==> config.mk <==
export PLATFORM = asap7
export DESIGN_NAME = seven_seg_scan_ctrl_flat
export DESIGN_NICKNAME = d
export VERILOG_FILES = /design/src/rtl/seven_seg_scan_ctrl_if.sv /design/src/rtl/seven_seg_scan_ctrl.sv /design/src/flat_wrapper.sv
export SDC_FILE = /design/constraint.sdc
export NUM_CORES = 1
export LEC_CHECK = 0
export BUFFER_PORTS_ARGS = -buffer_cell BUFx2_ASAP7_75t_R
export CORE_MARGIN = 1.5
export CORE_UTILIZATION = 45
export CORNER = BC
export DETAILED_ROUTE_END_ITERATION = 8
export GPL_ROUTABILITY_DRIVEN = 0
export PLACE_DENSITY = 0.66
export SYNTH_ARGS = -nofsm -noshare
export SYNTH_HDL_FRONTEND = slang
export SYNTH_SLANG_ARGS = --single-unit
==> constraint.sdc <==
# times in ps, capacitances in fF
create_clock -name clk -period 220 [get_ports clk]
set_input_delay 33 -clock clk [delete_from_list [all_inputs] [get_ports clk]]
set_output_delay 33 -clock clk [all_outputs]
set_load 2 [all_outputs]
==> src/rtl/seven_seg_scan_ctrl_if.sv <==
// rtl/seven_seg_scan_ctrl_if.sv - update handshake bundle for the seven-segment scan controller
interface seven_seg_scan_ctrl_if #(
    parameter int NUM_DIGITS = 4
);
    logic                      upd_val;
    logic                      upd_rdy;
    logic [4*NUM_DIGITS-1:0]   upd_data;
    logic [NUM_DIGITS-1:0]     upd_blank;

    modport master (output upd_val, output upd_data, output upd_blank, input upd_rdy);
    modport slave  (input upd_val, input upd_data, input upd_blank, output upd_rdy);
endinterface

==> src/rtl/seven_seg_scan_ctrl.sv <==
// rtl/seven_seg_scan_ctrl.sv - time-multiplexed seven-segment scan with blanking and frame-aligned updates
module seven_seg_scan_ctrl #(
    parameter int NUM_DIGITS = 4,
    parameter int DWELL      = 8,
    parameter int BLANK_CYC  = 2
) (
    input  logic                      clk,
    input  logic                      rst,
    input  logic                      en,
    seven_seg_scan_ctrl_if.slave      upd,
    output logic [3:0]                dec_in,
    output logic [NUM_DIGITS-1:0]     digit_en,
    output logic                      frame_done
);
    localparam int MAXC = (DWELL > BLANK_CYC) ? DWELL : BLANK_CYC;
    localparam int CW   = (MAXC > 1) ? $clog2(MAXC) : 1;
    localparam int IW   = $clog2(NUM_DIGITS);
    localparam logic [CW-1:0] DWELL_LAST = CW'(DWELL - 1);
    localparam logic [CW-1:0] BLANK_LAST = CW'(BLANK_CYC - 1);
    localparam logic [IW-1:0] IDX_LAST   = IW'(NUM_DIGITS - 1);

    typedef enum logic [1:0] {IDLE, BLANK, SHOW} state_t;

    state_t                    state, state_nxt;
    logic [IW-1:0]             idx, idx_nxt;
    logic [CW-1:0]             cnt, cnt_nxt;
    logic                      frame_edge;
    logic                      pending;
    logic [4*NUM_DIGITS-1:0]   buf_data, shadow_data;
    logic [NUM_DIGITS-1:0]     buf_blank, shadow_blank;

    assign upd.upd_rdy = ~pending;

    always_ff @(posedge clk) begin
        if (rst) begin
            state      <= IDLE;
            idx        <= '0;
            cnt        <= '0;
            frame_done <= 1'b0;
        end else begin
            state      <= state_nxt;
            idx        <= idx_nxt;
            cnt        <= cnt_nxt;
            frame_done <= frame_edge;
        end
    end

    always_comb begin
        state_nxt  = state;
        idx_nxt    = idx;
        cnt_nxt    = cnt;
        frame_edge = 1'b0;
        case (state)
            IDLE: begin
                idx_nxt = '0;
                cnt_nxt = '0;
                if (en) state_nxt = BLANK;
            end
            BLANK: begin
                if (!en) begin
                    state_nxt = IDLE;
                    idx_nxt   = '0;
                    cnt_nxt   = '0;
                end else if (cnt == BLANK_LAST) begin
                    state_nxt = SHOW;
                    cnt_nxt   = '0;
                end else begin
                    cnt_nxt = cnt + CW'(1);
                end
            end
            SHOW: begin
                if (!en) begin
                    state_nxt = IDLE;
                    idx_nxt   = '0;
                    cnt_nxt   = '0;
                end else if (cnt == DWELL_LAST) begin
                    state_nxt = BLANK;
                    cnt_nxt   = '0;
                    if (idx == IDX_LAST) begin
                        idx_nxt    = '0;
                        frame_edge = 1'b1;
                    end else begin
                        idx_nxt = idx + IW'(1);
                    end
                end else begin
                    cnt_nxt = cnt + CW'(1);
                end
            end
            default: begin
                state_nxt = IDLE;
                idx_nxt   = '0;
                cnt_nxt   = '0;
            end
        endcase
    end

    always_comb begin
        dec_in   = 4'h0;
        digit_en = '0;
        case (state)
            BLANK: dec_in = shadow_data[{idx, 2'b00} +: 4];
            SHOW: begin
                dec_in   = shadow_data[{idx, 2'b00} +: 4];
                digit_en = (NUM_DIGITS'(1) << idx) & ~shadow_blank;
            end
            default: ;
        endcase
    end

    // Shadow only changes at frame boundaries (or while idle) so a frame never mixes old and new digits.
    always_ff @(posedge clk) begin
        if (rst) begin
            pending      <= 1'b0;
            buf_data     <= '0;
            buf_blank    <= '0;
            shadow_data  <= '0;
            shadow_blank <= '1;
        end else if (upd.upd_val && !pending) begin
            buf_data  <= upd.upd_data;
            buf_blank <= upd.upd_blank;
            pending   <= 1'b1;
        end else if (pending && (state == IDLE || frame_edge)) begin
            shadow_data  <= buf_data;
            shadow_blank <= buf_blank;
            pending      <= 1'b0;
        end
    end
endmodule

==> src/flat_wrapper.sv <==
// flat-port wrapper written by rule: the top's interface ports become plain ports
module seven_seg_scan_ctrl_flat 
#(
    parameter int NUM_DIGITS = 4,
    parameter int DWELL      = 8,
    parameter int BLANK_CYC  = 2
)
  (clk, rst, en, dec_in, digit_en, frame_done, upd_upd_val, upd_upd_data, upd_upd_blank, upd_upd_rdy);
  seven_seg_scan_ctrl_if #(.NUM_DIGITS(NUM_DIGITS)) upd_i ();
  input  logic clk;
  input  logic rst;
  input  logic en;
  output logic [3:0] dec_in;
  output logic [NUM_DIGITS-1:0] digit_en;
  output logic frame_done;
  input wire logic [$bits(upd_i.upd_val)-1:0] upd_upd_val;
  input wire logic [$bits(upd_i.upd_data)-1:0] upd_upd_data;
  input wire logic [$bits(upd_i.upd_blank)-1:0] upd_upd_blank;
  output wire logic [$bits(upd_i.upd_rdy)-1:0] upd_upd_rdy;
  assign upd_i.upd_val = upd_upd_val;
  assign upd_i.upd_data = upd_upd_data;
  assign upd_i.upd_blank = upd_upd_blank;
  assign upd_upd_rdy = upd_i.upd_rdy;
  seven_seg_scan_ctrl #(.NUM_DIGITS(NUM_DIGITS), .DWELL(DWELL), .BLANK_CYC(BLANK_CYC)) u_core (.clk(clk), .rst(rst), .en(en), .upd(upd_i), .dec_in(dec_in), .digit_en(digit_en), .frame_done(frame_done));
endmodule
* Word-level counts from Yosys, hierarchy flattened
Cells that the tools add are included.
** Storage, ports and cells
- Register bits after elaboration :: 49
- Logic and storage cells :: 60
- Bits of input ports :: 24
- Output and inout bits :: 10
** Cells by class
- Muxes and demuxes :: 24
- Bitwise gates (word level) :: 4
- $add $sub $neg :: 2
- Shifts and indexed selects :: 2
- Reductions and logical operators :: 10
- Equal/unequal tests :: 9
** Operators by type and width (number)
- 2-bit two-way mux :: 9
- 16-bit by 5-bit variable part select with 4-bit output :: 1
- 3-bit two-way mux :: 4
- 4-bit two-way mux :: 2
- 1-bit two-way mux :: 6
- 3-bit by 2-bit != test with 1-bit output (second input constant) :: 2
- 2-bit case mux with 3 select lines :: 1
- 3-bit case mux with 2 select lines :: 1
- 4-bit bitwise AND :: 1
- 2-bit == test (second input constant) :: 2
- 2-bit != test (second input constant) :: 2
- 4-bit inverter :: 1
- 2-bit case mux with 2 select lines :: 1
- 2-bit AND reduction :: 2
- 1-bit by 2-bit left shift with 4-bit output (first input constant) :: 1
- 3-bit by 1-bit adder with 3-bit output (second input constant) :: 1
- 3-bit by 1-bit == test with 1-bit output (second input constant) :: 1
- 3-bit == test (second input constant) :: 1
- 3-bit AND reduction :: 1
- 2-bit by 1-bit adder with 2-bit output (second input constant) :: 1
- 2-bit by 1-bit == test with 1-bit output (second input constant) :: 1
- 1-bit logical AND :: 2
- 2-bit logical NOT :: 1
- 1-bit inverter :: 2
- other kinds (4) :: 4

* Longest topological paths before layout
- Depth in word-level cells :: 9
- Depth in mapped cells :: 5
- Depth with buffers taken out :: 4

* Least setup slack after synthesis
No wires, ideal clock.
- Kind :: register to register
- From :: register u_core.cnt[1]
- To :: register u_core.shadow_blank[1]
- Clock period less this slack :: 185.9 ps
- Required time :: 209.9 ps
- Buffers on the path :: 1
- Stages on the path, launching flop included :: 6
- Data arrival time :: 175.8 ps
- Path slack :: 34.1 ps
- Path through :: DFFHQNx1 > OR4x1 > OR5x1 > BUFx6f > OR3x1 > OA211x2
** Between the ends
- Longest elaborated chain between the ends :: 7
** Ends and longest elaborated chain
- from (decl) :: RTL line seven_seg_scan_ctrl.sv:26 : logic [CW-1:0] cnt, cnt_nxt;
- from (signal assigned) :: RTL line seven_seg_scan_ctrl.sv:43 : cnt <= cnt_nxt;
- 3-bit == test :: RTL line seven_seg_scan_ctrl.sv:76 : end else if (cnt == DWELL_LAST) begin
- 1-bit two-way mux :: RTL line seven_seg_scan_ctrl.sv:76
- 1-bit two-way mux :: RTL line seven_seg_scan_ctrl.sv:72 : if (!en) begin
- 1-bit two-way mux :: RTL line seven_seg_scan_ctrl.sv:53 : case (state)
- 1-bit logical OR :: RTL line seven_seg_scan_ctrl.sv:122 : end else if (pending && (state == IDLE || frame_edge)) begin
- 1-bit logical AND :: RTL line seven_seg_scan_ctrl.sv:122
- 2-bit AND reduction (no line)
- to (signal assigned) :: RTL line seven_seg_scan_ctrl.sv:124 : shadow_blank <= buf_blank;
- to (decl) :: RTL line seven_seg_scan_ctrl.sv:30 : logic [NUM_DIGITS-1:0] buf_blank, shadow_blank;
Every way passes these cells.
A chain may end at the register's enable or synchronous reset.

* Final worst setup path
- From :: register u_core.idx[1]
- To :: output dec_in[1]
** Between the ends
- Longest elaborated chain between the ends :: 2
** Ends and longest elaborated chain
- from (decl) :: RTL line seven_seg_scan_ctrl.sv:25 : logic [IW-1:0] idx, idx_nxt;
- from (signal assigned) :: RTL line seven_seg_scan_ctrl.sv:42 : idx <= idx_nxt;
- 16-bit by 5-bit variable part select with 4-bit output :: RTL line seven_seg_scan_ctrl.sv:101, seven_seg_scan_ctrl.sv:103
- 4-bit two-way mux
- to (decl) :: RTL line flat_wrapper.sv:13 : output logic [3:0] dec_in;
Every way passes these cells.

==> summary.txt <==
STA
  – Final count of hold timing violations: 0
  – Layout Skew: 5.46 ps
  – Final number of setup-violating endpoints: 0
  – Final worst path period share: 0.996
  – RSZ-0062 raised after global routing: yes
  – Worst slew pin tran: 84.1 ps
  – Setup ws final: 0.960 ps
  – Post-route minimum period: 219 ps
  – Hold Worst Slack: 4.32 ps
  – Final TNS setup: 0 ps
  – Max-slew violations: 0
  – Worst slew margin: 0.737
  – Highest Clock Rate: 4.57 GHz

Critical path
  – WP buf/inv: 2
  – Worst Path Max Fanout: 5
  – CP max stage delay: 55 ps
  – Critical-path top delay cell: DFFHQNx1
  – CP endpoint kind: output port
  – Kind of critical path: register to output port
  – Critical Path RT: 187 ps
  – R2R depth: 6
  – CP Capture Point: dec_in[1]
  – CP arrival: 186 ps
  – Critical Path Stages: 5
  – Cell Chain, Critical Path: BUFx3 > NAND2x1 > OA211x2 > OA21x2 > BUFx3
  – Reg-to-reg slack, setup: 19 ps
  – R2r endpoint: u_core.shadow_blank[0]$_SDFFE_PP1P_
  – Family with the most delay on the worst path: flip-flops
  – Worst setup path start: u_core.idx[1]$_SDFFE_PP0P_
  – Cell mode on critical path: BUFx3
  – RR Startpoint: u_core.idx[0]$_SDFFE_PP0P_
  – CP Launch Type: register

Die
  – Core area: 82.3 um2
  – IO Pins: 34
  – Cell row count: 33
  – Initial Util: 0.470
  – Die height: 12.3 um
  – Die area: 151 um2
  – Die span in x: 12.3 um

Layout
  – Final core occ: 0.534
  – Layout cell share with drive strength beyond 1: 0.330
  – Final Instance Area: 44.0 um2
  – Final net count: 371
  – Antenna fix cells: 0
  – Area Growth Syn to Fin: 13.6%

Global route
  – Number of global-route vias before repair: 2,622
  – First-pass GRT wire length: 1.24 mm
  – GRT Util Overall: 0.0614
  – Grt ovf: 0
  – Largest net degree at the start of global routing: 45

Pwr
  – Register share of total power: 0.566
  – P_sw: 0.215 mW
  – Worst vdd ir: 0.00439 V
  – Sw Share: 0.312
  – Lkg Pwr: 27.6 nW
  – Gate power share: 0.187
  – Clock share of power: 0.247
  – Pint: 0.474 mW
  – Power Dens Cells: 15,700 nW/um2

Placed design
  – PortBufs: 33
  – Dpl hpwl: 527 um
  – Cell Area, Placed: 42.0 um2
  – Setup WS pre-CTS: 23.8 ps

Synthesis
  – Syn Area/Cell: 0.123 um2
  – Synth Register Bits: 49
  – Seq/Total Area, Yosys: 0.369
  – Post-Syn Area: 38.7 um2
  – Post-Syn Nets: 339
  – Cells after Synth: 315
  – Synth cell types: 22
  – YS warnings: 1

Routing
  – Initial DRC count: 100
  – DRT Pass-1 Iters: 4
  – Detail Route Antenna Nets: 0
  – Post-DR wirelength/cell: 1.90 um
  – DR vias: 2,994
  – Wirelength, routed: 786 um
  – # DRC: 0
  – Vias/cell: 7.23

Clocking
  – TritonCTS buffer count: 5
  – Worst-Skew Late Latency: 45 ps
  – H-tree depth: 2
  – TritonCTS clock tree: done
  – Clock Path Buffers: 2
  – Root buf cell: BUFx2
  – CTS sink count: 49
  – Clock transition at path regs: 40 ps

Min path
  – Worst hold path startpoint: upd_upd_data[13]
  – Hold Path Class: primary input to register

Job
  – Max cap viols: 0

Status
  – Status: complete, no violations
==> cells in the final DEF, fill, tap and decap left out, types with 5 or more instances in the layout <==
master and n:
DFFHQNx1 48, AO32x1 16, OA21x2 6, NAND2x1 38
NOR2x1 33, AND3x1 24, BUFx3 19, AND2x2 5
AO21x1 9, BUFx6f 5, OR3x1 11, OA211x2 36
AO221x1 16, INVx1 30, BUFx2 34
==> synthesized netlist by cell type (all sizes together) <==
master | n | area [um2]
DFFHQN | 49 | 14.3
NAND2 | 38 | 3.32
OA211 | 36 | 4.20
NOR2 | 33 | 2.89
INV | 32 | 1.40
BUF | 28 | 2.13
AND3 | 24 | 2.10
AO221 | 16 | 2.33
AO32 | 16 | 1.87
OR3 | 11 | 0.962
AO21 | 9 | 0.787
AND2 | 6 | 0.525
OA21 | 6 | 0.612
AND4 | 4 | 0.408
XOR2 | 2 | 0.321
AND5 | 1 | 0.117
OAI21 | 1 | 0.117
OR2 | 1 | 0.0875
OR4 | 1 | 0.102
OR5 | 1 | 0.117
==> power groups by stage <==
stage | clock network (mW) | registers, mW | logic (mW)
2_1_floorplan | 0 | 0.399 | 0.107
3_3_place_gp | 0 | 0.403 | 0.124
3_5_place_dp | 0 | 0.403 | 0.124
4_1_cts | 0.172 | 0.390 | 0.126
5_1_grt | 0.182 | 0.392 | 0.135
6_report | 0.170 | 0.390 | 0.129
==> layer usage <==
| metal | GRT usage | wire length (um) |
|---|---|---|
| M3 | 0.111 | 363 |
| M5 | 0.0147 | 20 |
| M6 | 0 | 0 |
| M4 | 0.0209 | 71 |
| M2 | 0.153 | 329 |
| M7 | 0 | 0 |
==> layout make-up <==
| cell class | instances | area, um2 |
|---|---|---|
| fillers | 423 | 38.3 |
| clock buffers | 5 | 0.365 |
| inverters | 32 | 1.43 |
| clock inverters | 3 | 0.510 |
| multi-input cells | 206 | 20.9 |
| well taps | 66 | 1.92 |
| repair buffers | 53 | 4.51 |
| flip-flops and latches | 49 | 14.3 |
==> sequential cells by signal, summed over array words and instances, names as in the netlist <==
name / cells
u_core.idx: 2
u_core.cnt: 3
u_core.pending: 1
u_core.buf_blank: 4
u_core.buf_data: 16
u_core.state: 2
u_core.shadow_data: 16
u_core.shadow_blank: 4
u_core.frame_done: 1
==> cell families after synthesis <==
kind of cell | after synthesis | share of synthesized area
flip-flops | 49 | 0.369
buffers and inverters | 60 | 0.0912
AO/OA/AOI/OAI | 84 | 0.256
AND/OR/NAND/NOR | 120 | 0.275
XOR/XNOR | 2 | 0.00829
==> per-stage QoR <==
| step | std cells | power (mW) |
|---|---|---|
| after CTS | 409 | 0.688 |
| after detailed placement | 398 | 0.527 |
| after floorplan | 315 | 0.506 |
| after global placement | 398 | 0.526 |
| final | 414 | 0.690 |
| after global routing | 414 | 0.709 |
==> repair_timing <==
item | CTS | global route
gates cloned | 0 | 2
setup endpoints to repair | 5 | 5
hold buffers | 0 | 0
gates resized for setup | 3 | 13
setup buffers | 3 | 3
endpoints found under the hold margin | 0 | 0
==> how the worst min path moves through the flow <==
stage,endpoint,slack (ps),cells after the start
CTS,u_core.buf_data[5]$_SDFFE_PP0P_,5,2
floorplan,u_core.frame_done$_SDFF_PP0_,36,1
detailed placement,u_core.cnt[0]$_SDFF_PP0_,51,1
global placement,u_core.cnt[0]$_SDFF_PP0_,50,1
global route,u_core.buf_data[10]$_SDFFE_PP0P_,2,2
finish,u_core.buf_data[13]$_SDFFE_PP0P_,4,2
(Power assumes the default switching activity.)
